### config.mk
export PLATFORM = ihp-sg13g2
export DESIGN_NAME = multicycle_ctrl
export DESIGN_NICKNAME = d
export VERILOG_FILES = /design/src/rtl/risc_v_ctrl_pkg.sv /design/src/rtl/alu_decoder.sv /design/src/rtl/multicycle_ctrl.sv
export SDC_FILE = /design/constraint.sdc
export NUM_CORES = 1
export LEC_CHECK = 0
export ABC_AREA = 1
export BUFFER_PORTS_ARGS = -buffer_cell sg13g2_buf_2
export CAP_MARGIN = 20
export CORE_AREA = 25 25 88 91
export CTS_CLUSTER_DIAMETER = 50
export DETAILED_ROUTE_END_ITERATION = 12
export DIE_AREA = 0 0 113 116
export GPL_TIMING_DRIVEN = 0
export PLACE_DENSITY = 0.6
export SLEW_MARGIN = 15
export SYNTH_ARGS = -nofsm -noshare
export SYNTH_HDL_FRONTEND = slang
export SYNTH_HIERARCHICAL = 1
export SYNTH_SLANG_ARGS = --single-unit
### constraint.sdc
create_clock -name CLK -period 2 [get_ports CLK]
set_input_delay 0.1 -clock CLK [delete_from_list [all_inputs] [get_ports CLK]]
set_output_delay 0.1 -clock CLK [all_outputs]
set_load 0.01 [all_outputs]
### src/rtl/risc_v_ctrl_pkg.sv
// -----------------------------------------------------------------------------
// risc_v_ctrl_pkg
//   Shared definitions for the multi-cycle RV32I controller:
//   - state_t : main FSM state encoding (also exported on the debug State port)
//   - opcode constants for the supported instruction classes
//   - ALUOp / ALUControl codes and the ResultSrc, ALUSrcA, ALUSrcB, ImmSrc
//     mux encodings
//   - imm_src() : opcode -> immediate format decode
// -----------------------------------------------------------------------------
package risc_v_ctrl_pkg;

  // Main FSM states. Encodings 11..15 are unused and fall back to FETCH.
  typedef enum logic [3:0] {
    FETCH    = 4'd0,
    DECODE   = 4'd1,
    MEMADR   = 4'd2,
    MEMREAD  = 4'd3,
    MEMWB    = 4'd4,
    MEMWRITE = 4'd5,
    EXECR    = 4'd6,
    EXECI    = 4'd7,
    ALUWB    = 4'd8,
    BRANCH   = 4'd9,
    JAL      = 4'd10
  } state_t;

  // Opcodes (Instr[6:0])
  localparam logic [6:0] OP_LW  = 7'b0000011;
  localparam logic [6:0] OP_SW  = 7'b0100011;
  localparam logic [6:0] OP_R   = 7'b0110011;
  localparam logic [6:0] OP_I   = 7'b0010011;
  localparam logic [6:0] OP_BR  = 7'b1100011;
  localparam logic [6:0] OP_JAL = 7'b1101111;

  // ALUOp: selects how the ALU decoder forms ALUControl
  localparam logic [1:0] ALUOP_ADD   = 2'b00;
  localparam logic [1:0] ALUOP_SUB   = 2'b01;
  localparam logic [1:0] ALUOP_FUNCT = 2'b10;

  // ALUControl codes
  localparam logic [2:0] ALU_ADD = 3'b000;
  localparam logic [2:0] ALU_SUB = 3'b001;
  localparam logic [2:0] ALU_AND = 3'b010;
  localparam logic [2:0] ALU_OR  = 3'b011;
  localparam logic [2:0] ALU_SLT = 3'b101;

  // ResultSrc
  localparam logic [1:0] RES_ALUOUT    = 2'b00;
  localparam logic [1:0] RES_DATA      = 2'b01;
  localparam logic [1:0] RES_ALURESULT = 2'b10;

  // ALUSrcA
  localparam logic [1:0] SRCA_PC    = 2'b00;
  localparam logic [1:0] SRCA_OLDPC = 2'b01;
  localparam logic [1:0] SRCA_RD1   = 2'b10;

  // ALUSrcB
  localparam logic [1:0] SRCB_RD2  = 2'b00;
  localparam logic [1:0] SRCB_IMM  = 2'b01;
  localparam logic [1:0] SRCB_FOUR = 2'b10;

  // ImmSrc
  localparam logic [1:0] IMM_I = 2'b00;
  localparam logic [1:0] IMM_S = 2'b01;
  localparam logic [1:0] IMM_B = 2'b10;
  localparam logic [1:0] IMM_J = 2'b11;

  // Immediate format for an opcode. R-type and unknown opcodes carry no
  // immediate; I-format is returned so the extender output is still defined.
  function automatic logic [1:0] imm_src(input logic [6:0] op);
    logic [1:0] sel;
    case (op)
      OP_SW:   sel = IMM_S;
      OP_BR:   sel = IMM_B;
      OP_JAL:  sel = IMM_J;
      default: sel = IMM_I;
    endcase
    return sel;
  endfunction

endpackage

### src/rtl/alu_decoder.sv
// -----------------------------------------------------------------------------
// alu_decoder
//   Combinational map from ALUOp (set by the main FSM) and the instruction's
//   funct3 / op[5] / funct7[5] fields to the ALUControl code.
// Ports
//   alu_op      in  2              00 add, 01 sub, 10 decode from funct3
//   funct3      in  FUNCT3_WIDTH   Instr[14:12]
//   op5         in  1              Instr[5]: 1 for R-type, 0 for I-type ALU
//   funct7_5    in  1              Instr[30]
//   alu_control out ALU_CTRL_WIDTH ALU operation code
// -----------------------------------------------------------------------------
module alu_decoder
  import risc_v_ctrl_pkg::*;
#(
  parameter int FUNCT3_WIDTH   = 3,
  parameter int ALU_CTRL_WIDTH = 3
) (
  input  logic [1:0]                alu_op,
  input  logic [FUNCT3_WIDTH-1:0]   funct3,
  input  logic                      op5,
  input  logic                      funct7_5,
  output logic [ALU_CTRL_WIDTH-1:0] alu_control
);

  always_comb begin
    alu_control = ALU_ADD;
    case (alu_op)
      ALUOP_ADD: alu_control = ALU_ADD;
      ALUOP_SUB: alu_control = ALU_SUB;
      ALUOP_FUNCT: begin
        case (funct3)
          // funct7[5] only selects sub for register-register ops; addi has
          // arbitrary immediate bits in that position.
          3'b000:  alu_control = (op5 && funct7_5) ? ALU_SUB : ALU_ADD;
          3'b010:  alu_control = ALU_SLT;
          3'b110:  alu_control = ALU_OR;
          3'b111:  alu_control = ALU_AND;
          default: alu_control = ALU_ADD;
        endcase
      end
      default: alu_control = ALU_ADD;
    endcase
  end

endmodule

### src/rtl/multicycle_ctrl.sv
// -----------------------------------------------------------------------------
// multicycle_ctrl
//   Moore-style main FSM plus ALU decoder for a multi-cycle RV32I datapath
//   (lw, sw, R-type, I-type ALU, beq/bne, jal) built around one shared ALU and
//   one unified instruction/data memory with a MemReady handshake.
// Ports
//   CLK        in   1  clock, rising edge
//   rst        in   1  asynchronous active-high reset
//   op         in   7  Instr[6:0] from the instruction register
//   funct3     in   3  Instr[14:12]
//   funct7_5   in   1  Instr[30]
//   Zero       in   1  ALU zero flag
//   MemReady   in   1  memory completes the current access this cycle
//   PCWrite    out  1  PC load enable
//   AdrSrc     out  1  memory address: 0=PC, 1=ALUOut
//   MemWrite   out  1  memory write enable
//   IRWrite    out  1  IR / OldPC load enable
//   ResultSrc  out  2  00 ALUOut, 01 Data, 10 ALUResult
//   ALUSrcA    out  2  00 PC, 01 OldPC, 10 RD1
//   ALUSrcB    out  2  00 RD2, 01 ImmExt, 10 const 4
//   ImmSrc     out  2  00 I, 01 S, 10 B, 11 J (from op, every state)
//   ALUControl out  3  ALU operation
//   RegWrite   out  1  register file write enable
//   Retire     out  1  pulse in the last cycle of each instruction
//   Illegal    out  1  pulse when DECODE sees an unsupported opcode
//   State      out  4  current state (debug)
// -----------------------------------------------------------------------------
module multicycle_ctrl
  import risc_v_ctrl_pkg::*;
#(
  parameter int OP_WIDTH       = 7,
  parameter int FUNCT3_WIDTH   = 3,
  parameter int ALU_CTRL_WIDTH = 3,
  parameter int IMM_SRC_WIDTH  = 2,
  parameter int STATE_WIDTH    = 4
) (
  input  logic                      CLK,
  input  logic                      rst,
  input  logic [OP_WIDTH-1:0]       op,
  input  logic [FUNCT3_WIDTH-1:0]   funct3,
  input  logic                      funct7_5,
  input  logic                      Zero,
  input  logic                      MemReady,
  output logic                      PCWrite,
  output logic                      AdrSrc,
  output logic                      MemWrite,
  output logic                      IRWrite,
  output logic [1:0]                ResultSrc,
  output logic [1:0]                ALUSrcA,
  output logic [1:0]                ALUSrcB,
  output logic [IMM_SRC_WIDTH-1:0]  ImmSrc,
  output logic [ALU_CTRL_WIDTH-1:0] ALUControl,
  output logic                      RegWrite,
  output logic                      Retire,
  output logic                      Illegal,
  output logic [STATE_WIDTH-1:0]    State
);

  state_t     state;
  logic [1:0] alu_op;

  // ---------------------------------------------------------------------------
  // Main FSM state register and transitions. MemReady is only looked at in
  // the three states that wait on memory.
  // ---------------------------------------------------------------------------
  always_ff @(posedge CLK or posedge rst) begin
    if (rst) begin
      state <= FETCH;
    end else begin
      case (state)
        FETCH:    if (MemReady) state <= DECODE;
        DECODE: begin
          case (op)
            OP_LW, OP_SW: state <= MEMADR;
            OP_R:         state <= EXECR;
            OP_I:         state <= EXECI;
            OP_BR:        state <= BRANCH;
            OP_JAL:       state <= JAL;
            default:      state <= FETCH;
          endcase
        end
        // op[5] is the only bit separating sw from lw.
        MEMADR:   state <= op[5] ? MEMWRITE : MEMREAD;
        MEMREAD:  if (MemReady) state <= MEMWB;
        MEMWB:    state <= FETCH;
        MEMWRITE: if (MemReady) state <= FETCH;
        EXECR:    state <= ALUWB;
        EXECI:    state <= ALUWB;
        ALUWB:    state <= FETCH;
        BRANCH:   state <= FETCH;
        // jal reuses ALUWB to write OldPC+4 to rd.
        JAL:      state <= ALUWB;
        default:  state <= FETCH;
      endcase
    end
  end

  // ---------------------------------------------------------------------------
  // Output decode. Outputs follow the state, except for the handshake-gated
  // enables in FETCH/MEMWRITE, the branch condition and the illegal flag.
  // ---------------------------------------------------------------------------
  always_comb begin
    PCWrite   = 1'b0;
    AdrSrc    = 1'b0;
    MemWrite  = 1'b0;
    IRWrite   = 1'b0;
    ResultSrc = RES_ALUOUT;
    ALUSrcA   = SRCA_PC;
    ALUSrcB   = SRCB_RD2;
    alu_op    = ALUOP_ADD;
    RegWrite  = 1'b0;
    Retire    = 1'b0;
    Illegal   = 1'b0;

    case (state)
      FETCH: begin
        // PC+4 goes straight from ALUResult into the PC while the memory
        // returns the instruction.
        ALUSrcA   = SRCA_PC;
        ALUSrcB   = SRCB_FOUR;
        ResultSrc = RES_ALURESULT;
        IRWrite   = MemReady;
        PCWrite   = MemReady;
      end
      DECODE: begin
        // Precompute OldPC+imm so BRANCH/JAL find their target in ALUOut.
        ALUSrcA = SRCA_OLDPC;
        ALUSrcB = SRCB_IMM;
        case (op)
          OP_LW, OP_SW, OP_R, OP_I, OP_BR, OP_JAL: Illegal = 1'b0;
          default:                                 Illegal = 1'b1;
        endcase
      end
      MEMADR: begin
        ALUSrcA = SRCA_RD1;
        ALUSrcB = SRCB_IMM;
      end
      MEMREAD: begin
        AdrSrc = 1'b1;
      end
      MEMWB: begin
        ResultSrc = RES_DATA;
        RegWrite  = 1'b1;
        Retire    = 1'b1;
      end
      MEMWRITE: begin
        // MemWrite stays high through every wait cycle.
        AdrSrc   = 1'b1;
        MemWrite = 1'b1;
        Retire   = MemReady;
      end
      EXECR: begin
        ALUSrcA = SRCA_RD1;
        ALUSrcB = SRCB_RD2;
        alu_op  = ALUOP_FUNCT;
      end
      EXECI: begin
        ALUSrcA = SRCA_RD1;
        ALUSrcB = SRCB_IMM;
        alu_op  = ALUOP_FUNCT;
      end
      ALUWB: begin
        ResultSrc = RES_ALUOUT;
        RegWrite  = 1'b1;
        Retire    = 1'b1;
      end
      BRANCH: begin
        // Target is already in ALUOut; funct3[0] turns beq into bne.
        ALUSrcA   = SRCA_RD1;
        ALUSrcB   = SRCB_RD2;
        alu_op    = ALUOP_SUB;
        ResultSrc = RES_ALUOUT;
        PCWrite   = Zero ^ funct3[0];
        Retire    = 1'b1;
      end
      JAL: begin
        // Load the jump target from ALUOut while the ALU forms OldPC+4.
        ALUSrcA   = SRCA_OLDPC;
        ALUSrcB   = SRCB_FOUR;
        ResultSrc = RES_ALUOUT;
        PCWrite   = 1'b1;
      end
      default: begin
        PCWrite = 1'b0;
      end
    endcase

    // Reset drops every architectural write and pulse immediately, so an
    // instruction caught mid-flight leaves no partial update behind.
    if (rst) begin
      PCWrite  = 1'b0;
      IRWrite  = 1'b0;
      MemWrite = 1'b0;
      RegWrite = 1'b0;
      Retire   = 1'b0;
      Illegal  = 1'b0;
    end
  end

  assign ImmSrc = imm_src(op);
  assign State  = state;

  alu_decoder #(
    .FUNCT3_WIDTH   (FUNCT3_WIDTH),
    .ALU_CTRL_WIDTH (ALU_CTRL_WIDTH)
  ) u_alu_decoder (
    .alu_op      (alu_op),
    .funct3      (funct3),
    .op5         (op[5]),
    .funct7_5    (funct7_5),
    .alu_control (ALUControl)
  );

endmodule

-- Yosys cells after proc, flatten, opt, wreduce, memory -nomap -nowiden
Cells that the tools add are included.
- bitwise operators: 1
- multiplexer cells: 28
- reductions and logical operators: 15
- equal/unequal tests: 24
- operator list (operator ; number):
    4-bit one-hot mux with 6 select lines ; 1
    4-bit one-hot mux with 5 select lines ; 1
    4-bit by 3-bit equality test with 1-bit output (second input constant) ; 4
    2-bit one-hot mux with 2 select lines ; 4
    7-bit by 6-bit equality test with 1-bit output (second input constant) ; 2
    7-bit equality test (second input constant) ; 2
    1-bit 2-to-1 mux ; 13
    4-bit equality test (second input constant) ; 3
    4-bit 2-to-1 mux ; 3
    3-bit one-hot mux with 4 select lines ; 1
    2-bit OR reduction ; 6
    3-bit OR reduction ; 3
    4-bit by 2-bit equality test with 1-bit output (second input constant) ; 2
    7-bit by 2-bit equality test with 1-bit output (second input constant) ; 1
    7-bit by 5-bit equality test with 1-bit output (second input constant) ; 1
    3-bit equality test (second input constant) ; 2
    2-bit != test (second input constant) ; 3
    2-bit one-hot mux with 3 select lines ; 1
    3-bit one-hot mux with 2 select lines ; 1
    6-bit OR reduction ; 1
    4-bit by 1-bit equality test with 1-bit output (second input constant) ; 1
    4-bit logical NOT ; 1
    4-bit OR reduction ; 1
    3-bit by 2-bit equality test with 1-bit output (second input constant) ; 1
    other kinds (9) ; 9
- output and inout bits: 22
- bits in registers: 4
- logic and storage cells: 69
- input port bits: 15

-- Logic depth before layout (Yosys ltp)
Gate-level depths: netlist of run 1.
- depth in word-level cells: 5
- gate-level depth with buffers: 9
- depth with buffers taken out: 8

-- By module
The synthesis of run 1 kept the hierarchy.
- by module, submodules not included (module ; area each (µm²) ; cells an instance ; instances ; sequential area each (µm²)):
    multicycle_ctrl ; 907.2 ; 87 ; 1 ; 196.0
    alu_decoder ; 101.6 ; 12 ; 1 ; 0.0

-- Worst setup path before layout of run 1
OpenSTA, ideal clock, no wires.
- path kind: register -> output
- start point: register state[2], in the netlist State[2]
- end point: output ALUControl[2]
- data required time: 1.900 ns
- arrival time: 0.891 ns
- cell stages (with the launch flop): 9
- path slack: 1.009 ns
- path buffers: 0
- cell sequence: dfrbpq_1 -> inv_1 -> nor2_1 -> inv_1 -> nor2_1 -> inv_4 -> nor2_2 -> nand3_1 -> nor2_1
- word-level cells in the longest chain between the ends: 5
- elaborated cells on any way between the ends: 8
- classes of those cells: 5 x eq/ne; 2 x mux; 1 x reduce/logical
- ends and longest elaborated chain (item ; line ; RTL):
    start, declared ; multicycle_ctrl.sv:59 ; state_t state;
    start signal, assigned ; multicycle_ctrl.sv:83 ; MEMADR: state <= op[5] ? MEMWRITE : MEMREAD;
    4-bit by 3-bit equality test with 1-bit output ; multicycle_ctrl.sv:115 ; case (state)
    2-bit OR reduction (no source line) ; -- ;
    2-bit one-hot mux with 2 select lines * ; multicycle_ctrl.sv:115 ;
    net alu_op[1] ; multicycle_ctrl.sv:60 ; logic [1:0] alu_op;
    2-bit equality test / 2-bit by 1-bit equality test with 1-bit output (equally long branches) ; alu_decoder.sv:27 ; case (alu_op)
    3-bit one-hot mux with 2 select lines * ; alu_decoder.sv:27 ;
    end, declared ; multicycle_ctrl.sv:52 ; output logic [ALU_CTRL_WIDTH-1:0] ALUControl,
The timed path passes the listed nets; every way through them passes the cells marked *.

-- Final worst setup path of run 1
- start point: register state[0], in the netlist State[0]
- end point: output ALUControl[0]
The elaborated chain is that of the path after synthesis.

==> results of run 1 <==
-- synthesized netlist by cell type, drive strengths merged --
cell and number:
nor2b 1, xor2 1, nor4 2, dfrbpq 4
buf 1, nor2 17, nand4 1, nand3 14
o21ai 5, nand2 24, nand3b 1, and3 2
a21o 1, nand2b 1, inv 21, a21oi 3
-- per-layer routing --
layer,global-route usage [%],share of wire [%]
Metal5,0,0
Metal3,5.07,44
Metal4,0,0.065
Metal2,8.12,56
-- worst max-delay path, cell delays in order (launching register included) --
cell      delay, ps
dfrbpq_1        220
buf_16           90
buf_1           210
inv_8            50
nor2_2          110
nand2_1         120
inv_1            90
nor2_2           60
nand3_1          50
nand3_1          80
buf_2           100
-- cell type report --
| type | instances | area share [%] |
|---|---|---|
| sequential | 4 | 14.3 |
| inverter | 21 | 9.67 |
| buffer | 1 | 3.31 |
| timing repair buffer | 37 | 24.4 |
| clock buffer | 3 | 1.99 |
| multi-input combinational | 73 | 46.4 |
-- through the flow --
step                worst slack [ps]  area [µm²]
floorplan                       1010        1010
global placement                 909        1340
detailed placement               714        1340
CTS                              554        1370
global route                     432        1370
finish                           565        1370
-- worst paths after layout --
check | start | to | slack, ps | depth (start not counted)
max in group asynchronous | rst | State[1] | 1670 | 2
setup / recovery | State[0] | ALUControl[0] | 560 | 10
setup reg to reg | State[0] | State[2] | 780 | 8
min in group asynchronous | rst | State[3] | 310 | 2
hold reg to reg | State[2] | State[2] | 390 | 2
hold / removal | MemReady | State[0] | 240 | 4
-- cells by family (layout without fill, tap and decap cells) --
family,Yosys count,in the layout,share of synthesized area (%)
xor gates and xnor gates,1,1,1.44
AOI/OAI and AO/OA,9,9,8.45
DFF,4,4,19.4
buffers and inverters,22,62,17.6
and+or+nand+nor,63,63,53.1
-- power breakdown --
group	total [mW]	internal, mW	switching (mW)
combinational	0.286	0.133	0.153
clock	0.0499	0.0292	0.0205
sequential	0.141	0.129	0.0124
==> flow_metrics.env, run 1 <==
export IMPL_slew_viol_final=0
export IMPL_holdWs_ps=236
export IMPL_fp_dieW_um=113
export IMPL_min_period_ps=1440
export IMPL_metal3_length_um=1340
export IMPL_ys_seq_elements=4
export IMPL_drt_pass1_iterations=4
export IMPL_required_ps=1900
export IMPL_multiInputGateArea_um2=635
export IMPL_post_dp_hpwl_um=2750
export IMPL_crit_path_start_kind="flip-flop"
export IMPL_num_vias=679
export IMPL_nWellTaps=0
export IMPL_rows=17
export IMPL_wl_metal4_um=2
export IMPL_grt_max_degree=9
export IMPL_clockBufferDepth=2
export IMPL_cts_made_buffers=3
export IMPL_dieArea_um2=13100
export IMPL_wl_um=3090
export IMPL_cts_resized=0
export IMPL_ant_nets=0
export IMPL_syn_area_per_cell_um2=10.2
export IMPL_grt_usage_pct=3.23
export IMPL_overflow=0
export IMPL_grt_pass1_wl_um=4520
export IMPL_max_freq_mhz=697
export IMPL_insertedDiodeCount=0
export IMPL_skew_ps=2.44
export IMPL_hold_violations=0
export IMPL_ctsHtreeMaxLevel=1
export IMPL_areaGrowthSynthToFinish_pct=35.8
export IMPL_synth_area_um2=1010
export IMPL_power_density_nw_per_um2=348
export IMPL_layout_common_cells="buf_2 (39), nand2_1 (21), inv_1 (19), nand3_1 (14), nor2_1 (14)"
export IMPL_drc=0
export IMPL_viasPerCell=4.88
export IMPL_io_pins=37
export IMPL_synthTopCellsByArea="dfrbpq_1 (19%), nand2_1 (15%), nand3_1 (13%), inv_1 (10%), nor2_1 (10%)"
export IMPL_grt_pass1_vias=702
export IMPL_core_area_um2=4010
export IMPL_slew_headroom_pct=90.5
export IMPL_root_buffer="buf_2"
export IMPL_final_net_count=156
export IMPL_ir_drop_mv=0.952
export IMPL_seq_area_frac_synth_pct=19.4
export IMPL_cp_max_fo=8
export IMPL_p_leak_nw=169
export IMPL_max_cap_violations=0
export IMPL_routedWlPerCell_um=22.2
export IMPL_final_common_cell="buf_2"
export IMPL_clkLatencyLatePin_ps=140
export IMPL_ys_warn_count=4
export IMPL_die_h_um=116
export IMPL_clk_pin_slew_ps=30
export IMPL_stdcell_count=139
export IMPL_drt_iter0_drc=40
export IMPL_portBuffers=36
export IMPL_synth_top_area_share_pct=19.4
export IMPL_netlist_instances=99
export IMPL_final_seq_area_um2=196
export IMPL_setup_viol=0
export IMPL_setup_tns_ps=0
export IMPL_place_inst=136
export IMPL_hold_buffers=0
export IMPL_cp_data_arrival_time_ps=1340
export IMPL_drive_above_1_share_pct=34.5
export IMPL_n_fill_cell=295
export IMPL_worst_hold_path_type="primary input to flip-flop"
export IMPL_gp_congestion=0.501
export IMPL_power_mw=0.477
export IMPL_fin_util_pct=34.2
export IMPL_tightest_slew_ps=237
export IMPL_rsz0062_at_grt="no"
export IMPL_post_cts_setup_buffers=0
export IMPL_drv_fanout=0
export IMPL_synth_top_cell_by_area="dfrbpq_1"
export IMPL_largest_reg_flops=4
export IMPL_synth_fp_nets=114
export IMPL_metal2Wirelength_um=1740
export IMPL_outcome="completed"
export IMPL_endpoint_kind="output port"
export IMPL_cts_sinks=4
export IMPL_cts_tree="done"
export IMPL_finalCritPeriodShare_pct=71.8
export IMPL_start_util_pct=25.2
export IMPL_antenna_found_initial=0
export IMPL_synth_distinct_cells=20
export IMPL_critPathKind="flip-flop to output port"
(Power assumes the default switching activity.)
==> inputs of run 2 (changes only) <==
--- a/config.mk
+++ b/config.mk
@@ -5,7 +5,7 @@
 export SDC_FILE = /design/constraint.sdc
 export NUM_CORES = 1
 export LEC_CHECK = 0
-export ABC_AREA = 1
+export ABC_AREA = 0
 export BUFFER_PORTS_ARGS = -buffer_cell sg13g2_buf_2
 export CAP_MARGIN = 20
 export CORE_AREA = 25 25 88 91
@@ -13,7 +13,7 @@
 export DETAILED_ROUTE_END_ITERATION = 12
 export DIE_AREA = 0 0 113 116
 export GPL_TIMING_DRIVEN = 0
-export PLACE_DENSITY = 0.6
+export PLACE_DENSITY = 0.62
 export SLEW_MARGIN = 15
 export SYNTH_ARGS = -nofsm -noshare
 export SYNTH_HDL_FRONTEND = slang
==> constraint.sdc (replaced) <==
create_clock -name CLK -period 1.39 [get_ports CLK]
set_input_delay 0.0695 -clock CLK [delete_from_list [all_inputs] [get_ports CLK]]
set_output_delay 0.0695 -clock CLK [all_outputs]
set_load 0.01 [all_outputs]
==> flow_metrics.env, run 2 <==
export IMPL_outcome="completed"
export IMPL_drive_above_1_share_pct=34.0
export IMPL_rsz0062_at_grt="no"
export IMPL_clockBufferDepth=2
export IMPL_ctsHtreeMaxLevel=1
export IMPL_synthTopCellsByArea="dfrbpq_1 (18%), nor3_1 (9.2%), nor2_1 (7.4%), nand2b_1 (6.7%), nor2b_1 (5.9%)"
export IMPL_root_buffer="buf_2"
export IMPL_setup_viol=0
export IMPL_cts_made_buffers=3
export IMPL_synth_top_area_share_pct=18.1
export IMPL_cp_max_fo=8
export IMPL_wl_metal4_um=51
export IMPL_clkLatencyLatePin_ps=130
export IMPL_setup_worst_path_end="ALUControl[2]"
export IMPL_required_ps=1320
export IMPL_r2r_slack_ps=340
export IMPL_die_h_um=116
export IMPL_grt_max_degree=9
export IMPL_synth_distinct_cells=27
export IMPL_areaGrowthSynthToFinish_pct=38.7
export IMPL_worst_hold_path_type="primary input to flip-flop"
export IMPL_wl_um=3350
export IMPL_synth_mux_area_share_pct=3.35
export IMPL_synth_compound_area_share_pct=15.1
export IMPL_max_freq_mhz=779
export IMPL_ir_drop_mv=2.85
export IMPL_min_period_ps=1280
export IMPL_synth_fp_nets=111
export IMPL_ant_nets=0
export IMPL_cp_data_arrival_time_ps=1210
export IMPL_slew_headroom_pct=92.3
export IMPL_reg2reg_depth=6
export IMPL_cp_slowest_cell="dfrbpq_1"
export IMPL_overflow=0
export IMPL_insertedDiodeCount=0
export IMPL_drt_iter0_drc=56
export IMPL_crit_top_cell="buf_2"
export IMPL_fp_dieW_um=113
export IMPL_synth_common_cells="nor2_1 (11), nor3_1 (11), nand2b_1 (8), inv_1 (7), nor2b_1 (7)"
export IMPL_layout_common_cells="buf_2 (42), nor2_1 (11), nor3_1 (10), nand2b_1 (8), inv_1 (7)"
export IMPL_largest_reg_flops=4
export IMPL_critical_path_buf_inv_count=5
export IMPL_synth_comb_area_leader="simple AND/OR/NAND/NOR gates"
export IMPL_endpoint_kind="output port"
export IMPL_netlist_instances=96
export IMPL_ys_seq_elements=4
export IMPL_grt_usage_pct=3.55
export IMPL_viasPerCell=5.48
export IMPL_p_leak_nw=159
export IMPL_core_area_um2=4010
export IMPL_syn_area_per_cell_um2=11.3
export IMPL_io_pins=37
export IMPL_hold_buffers=0
export IMPL_slew_viol_final=0
export IMPL_synth_xor_area_share_pct=4.02
export IMPL_clk_pin_slew_ps=30
export IMPL_synthFlopType="dfrbpq_1"
export IMPL_drc=0
export IMPL_r2r_end="State[2]"
export IMPL_metal2Wirelength_um=1830
export IMPL_crit_path_start_kind="flip-flop"
export IMPL_critical_path_top_delay_family="buffers and inverters"
export IMPL_hold_violations=0
export IMPL_start_util_pct=27.0
export IMPL_grt_pass1_vias=831
export IMPL_final_common_cell="buf_2"
export IMPL_cts_sinks=4
export IMPL_antenna_found_initial=0
export IMPL_cp_cell_sequence="buf_8 -> buf_2 -> buf_1 -> buf_4 -> and2_1 -> nand3b_1 -> nor3_2 -> buf_2"
export IMPL_dieArea_um2=13100
export IMPL_timing_rr_start="State[1]"
export IMPL_max_cap_violations=0
export IMPL_seq_area_frac_synth_pct=18.1
export IMPL_rows=17
export IMPL_setup_tns_ps=0
export IMPL_drt_pass1_iterations=4
export IMPL_num_vias=773
export IMPL_synth_top_cell_by_area="dfrbpq_1"
export IMPL_grt_pass1_wl_um=5310
export IMPL_final_net_count=158
export IMPL_tightest_slew_ps=194
export IMPL_drv_fanout=0
export IMPL_post_dp_hpwl_um=2890
export IMPL_gp_congestion=0.532
export IMPL_ys_warn_count=4
export IMPL_path_depth=8
export IMPL_critPathKind="flip-flop to output port"
export IMPL_fin_util_pct=37.5
export IMPL_synth_area_um2=1080
export IMPL_cp_slowest_stage_delay_ps=200
export IMPL_nWellTaps=0
export IMPL_finalCritPeriodShare_pct=92.3
export IMPL_power_density_nw_per_um2=440
export IMPL_yosys_area_share_simple_pct=50.9
export IMPL_crit_path_start="State[1]"
export IMPL_portBuffers=36
export IMPL_metal3_length_um=1470
export IMPL_cts_tree="done"
export IMPL_routedWlPerCell_um=23.8
export IMPL_skew_ps=0.174
[run 2: changes by cell type after synthesis, moves of 3 or more]
cell and delta:
nor3_1 +11, nor2_1 -3, nand2_2 -3, or2_1 +5
a22oi_1 +3, a21oi_1 +3, nand2_1 -17, buf_1 +3
inv_1 -12, nand3_1 -13, nor2_2 -3, nand2b_1 +7
nor2b_1 +6
[run 2: layout make-up]
class | count | area [µm²]
inverter | 7 | 38.1
fill | 293 | 2510
sequential | 4 | 196
clock buffer | 3 | 27.2
multi-input combinational | 80 | 806
buffer | 5 | 54.4
timing repair buffer | 42 | 381
[run 2: layer usage]
layer	part of all wire (%)	global-route usage [%]
Metal5	0	0
Metal4	1.5	0
Metal3	44	5.35
Metal2	54	9.25
[run 2: tightest hold or removal path, stage by stage]
cell     delay, ps
buf_2           80
inv_1           40
a22oi_1         60
[run 2: kinds of logic (layout without fill, tap and decap cells)]
kind of cell | after synthesis | after routing
AOI/OAI and AO/OA | 16 | 16
xor gates and xnor gates | 3 | 3
buffers and inverters | 12 | 57
DFF | 4 | 4
muxes | 2 | 2
and+or+nand+nor | 59 | 59
[run 2: timing repair]
action,4_1_cts,5_1_grt
pin swaps,0,1
gates resized for setup,2,4
setup buffers,0,1
setup endpoints to repair,1,3
[run 2: report_power, final]
group / switching [mW] / internal (mW) / total (mW)
Sequential: 0.0210 / 0.184 / 0.205
Clock: 0.0264 / 0.0420 / 0.0685
Combinational: 0.215 / 0.173 / 0.388
Total: 0.263 / 0.399 / 0.662
[run 2: per-stage QoR]
step	worst slack (ps)	hold WS (ps)	std cells	area, µm²	power (mW)
after floorplan	423	174	96	1080	0.427
after global placement	304	290	132	1410	0.580
after detailed placement	121	289	137	1450	0.594
after CTS	26.3	149	140	1480	0.665
after global routing	3.52	161	141	1500	0.725
final	107	150	141	1500	0.662
[run 2: worst min path at each step]
stage,start,endpoint,slack [ps],depth (start not counted)
floorplan,rst,PCWrite,170,1
global placement,MemReady,State[0],290,3
detailed placement,MemReady,State[0],290,3
CTS,MemReady,State[0],150,3
global route,MemReady,State[0],160,3
finish,MemReady,State[0],150,3
==> inputs of run 3 (changes only) <==
==> constraint.sdc (replaced) <==
create_clock -name CLK -period 1.39 [get_ports CLK]
set_input_delay 0.2085 -clock CLK [delete_from_list [all_inputs] [get_ports CLK]]
set_output_delay 0.2085 -clock CLK [all_outputs]
set_load 0.01 [all_outputs]
==> flow_metrics.env, run 3 (same netlist as run 2, synthesis figures left out) <==
export IMPL_outcome="completed"
export IMPL_viasPerCell=5.48
export IMPL_cp_slowest_stage_delay_ps=190
export IMPL_grt_usage_pct=3.59
export IMPL_rsz0062_at_grt="no"
export IMPL_setup_ws_ps=94.2
export IMPL_place_inst=137
export IMPL_root_buffer="buf_2"
export IMPL_ir_drop_mv=4.01
export IMPL_crit_top_cell="buf_8"
export IMPL_drc=0
export IMPL_wl_um=3380
export IMPL_final_common_cell="buf_2"
export IMPL_hold_buffers=0
export IMPL_worstHoldEndpoint="State[0]"
export IMPL_cp_data_arrival_time_ps=1090
export IMPL_drv_fanout=0
export IMPL_critPathKind="flip-flop to output port"
export IMPL_p_switching_mw=0.266
export IMPL_clkLatencyLatePin_ps=130
export IMPL_rows=17
export IMPL_r2r_end="State[2]"
export IMPL_areaGrowthSynthToFinish_pct=43.9
export IMPL_cp_cell_sequence="buf_8 -> buf_4 -> buf_8 -> buf_8 -> and2_2 -> nand3b_1 -> nor3_2 -> buf_2"
export IMPL_required_ps=1180
export IMPL_power_density_nw_per_um2=436
export IMPL_routedWlPerCell_um=24.0
export IMPL_gp_congestion=0.532
export IMPL_post_dp_hpwl_um=2890
export IMPL_io_pins=37
export IMPL_cp_slowest_cell="dfrbpq_2"
export IMPL_endpoint_kind="output port"
export IMPL_clk_pin_slew_ps=30
export IMPL_min_period_ps=1300
export IMPL_grt_pass1_vias=836
export IMPL_ant_nets=0
export IMPL_drt_pass1_iterations=4
export IMPL_num_vias=773
export IMPL_switching_share_pct=39.1
export IMPL_cts_sinks=4
export IMPL_pwr_share_comb_pct=59.6
export IMPL_tightest_slew_ps=194
export IMPL_place_ws_ps=-17.9
export IMPL_ctsHtreeMaxLevel=1
export IMPL_min_from="MemReady"
export IMPL_cp_max_fo=8
export IMPL_p_leak_nw=159
export IMPL_internal_power_mw=0.414
export IMPL_insertedDiodeCount=0
export IMPL_drive_above_1_share_pct=39.0
export IMPL_layout_common_cells="buf_2 (42), nor2_1 (11), nor3_1 (10), nand2b_1 (8), inv_1 (7)"
export IMPL_overflow=0
export IMPL_start_util_pct=27.0
export IMPL_grt_pass1_wl_um=5370
export IMPL_skew_ps=0.197
export IMPL_nWellTaps=0
export IMPL_portBuffers=36
export IMPL_die_h_um=116
export IMPL_final_net_count=158
export IMPL_largest_reg_flops=4
export IMPL_dieArea_um2=13100
export IMPL_max_freq_mhz=772
export IMPL_max_cap_violations=0
export IMPL_setup_viol=0
export IMPL_holdPathStages=3
export IMPL_setup_tns_ps=0
export IMPL_hold_violations=0
export IMPL_grt_max_degree=9
export IMPL_clockBufferDepth=2
export IMPL_finalCritPeriodShare_pct=93.2
export IMPL_fp_dieW_um=113
export IMPL_r2r_slack_ps=370
export IMPL_stdcell_count=141
export IMPL_p_seq_share_pct=30.4
export IMPL_antenna_found_initial=0
export IMPL_cts_tree="done"
export IMPL_slew_headroom_pct=92.3
export IMPL_timing_rr_start="State[1]"
export IMPL_drt_iter0_drc=38
export IMPL_slew_viol_final=0
export IMPL_p_clk_share_pct=10.1
export IMPL_core_area_um2=4010
export IMPL_worst_hold_path_type="primary input to flip-flop"
export IMPL_reg2reg_depth=6
export IMPL_crit_path_start_kind="flip-flop"
export IMPL_cts_made_buffers=3
-- run 3: per-stage QoR --
stage	hold slack (ps)	area (µm²)	util (%)	total power [mW]
floorplan	316	1080	-	0.427
global placement	429	1410	35.2	0.580
detailed placement	428	1450	36.1	0.594
CTS	288	1510	37.7	0.672
global route	307	1560	38.9	0.742
finish	292	1560	38.9	0.680
-- run 3: timing repair --
item	in CTS	in global routing
setup endpoints to repair	4	5
setup buffers	1	0
resized for setup	10	8
pin swaps	2	2
-- run 3: routing by layer --
layer	wire (µm)	track usage (%)	part of all wire [%]	vias up
Metal5	0	0	0	-
Metal4	53	0	1.6	0
Metal3	1480	5.35	44	16
Metal2	1850	9.42	55	334
Metal1	-	-	-	423
-- run 3: final cells by class --
| class | count | area, µm² |
|---|---|---|
| Fill cell | 287 | 2450 |
| Multi-Input combinational cell | 80 | 807 |
| Timing Repair Buffer | 42 | 414 |
| Sequential cell | 4 | 201 |
| Buffer | 5 | 70.8 |
| Inverter | 7 | 38.1 |
| Clock buffer | 3 | 27.2 |
-- run 3: power groups by stage --
stage / clock network (mW) / logic, mW / registers (mW)
after CTS: 0.0695 / 0.396 / 0.206
after detailed placement: 0 / 0.388 / 0.207
final: 0.0685 / 0.405 / 0.207
after global placement: 0 / 0.375 / 0.205
after floorplan: 0 / 0.222 / 0.205
after global routing: 0.0772 / 0.454 / 0.210
-- run 3: worst max-delay path by stage --
stage / depth (start not counted) / startpoint / slack (ps) / end
detailed placement: 8 / State[1] / -20 / ALUControl[2]
global route: 8 / State[1] / 10 / ALUControl[2]
floorplan: 5 / State[2] / 280 / ALUControl[2]
finish: 8 / State[1] / 90 / ALUControl[2]
global placement: 6 / State[2] / 160 / ALUControl[2]
CTS: 8 / State[1] / 10 / ALUControl[2]
-- run 3: worst max-delay path: cells and delay by family (launching register included) --
kind          cells  cell delay (ps)
flops             1              190
buf+inv           5              430
simple gates      3              330
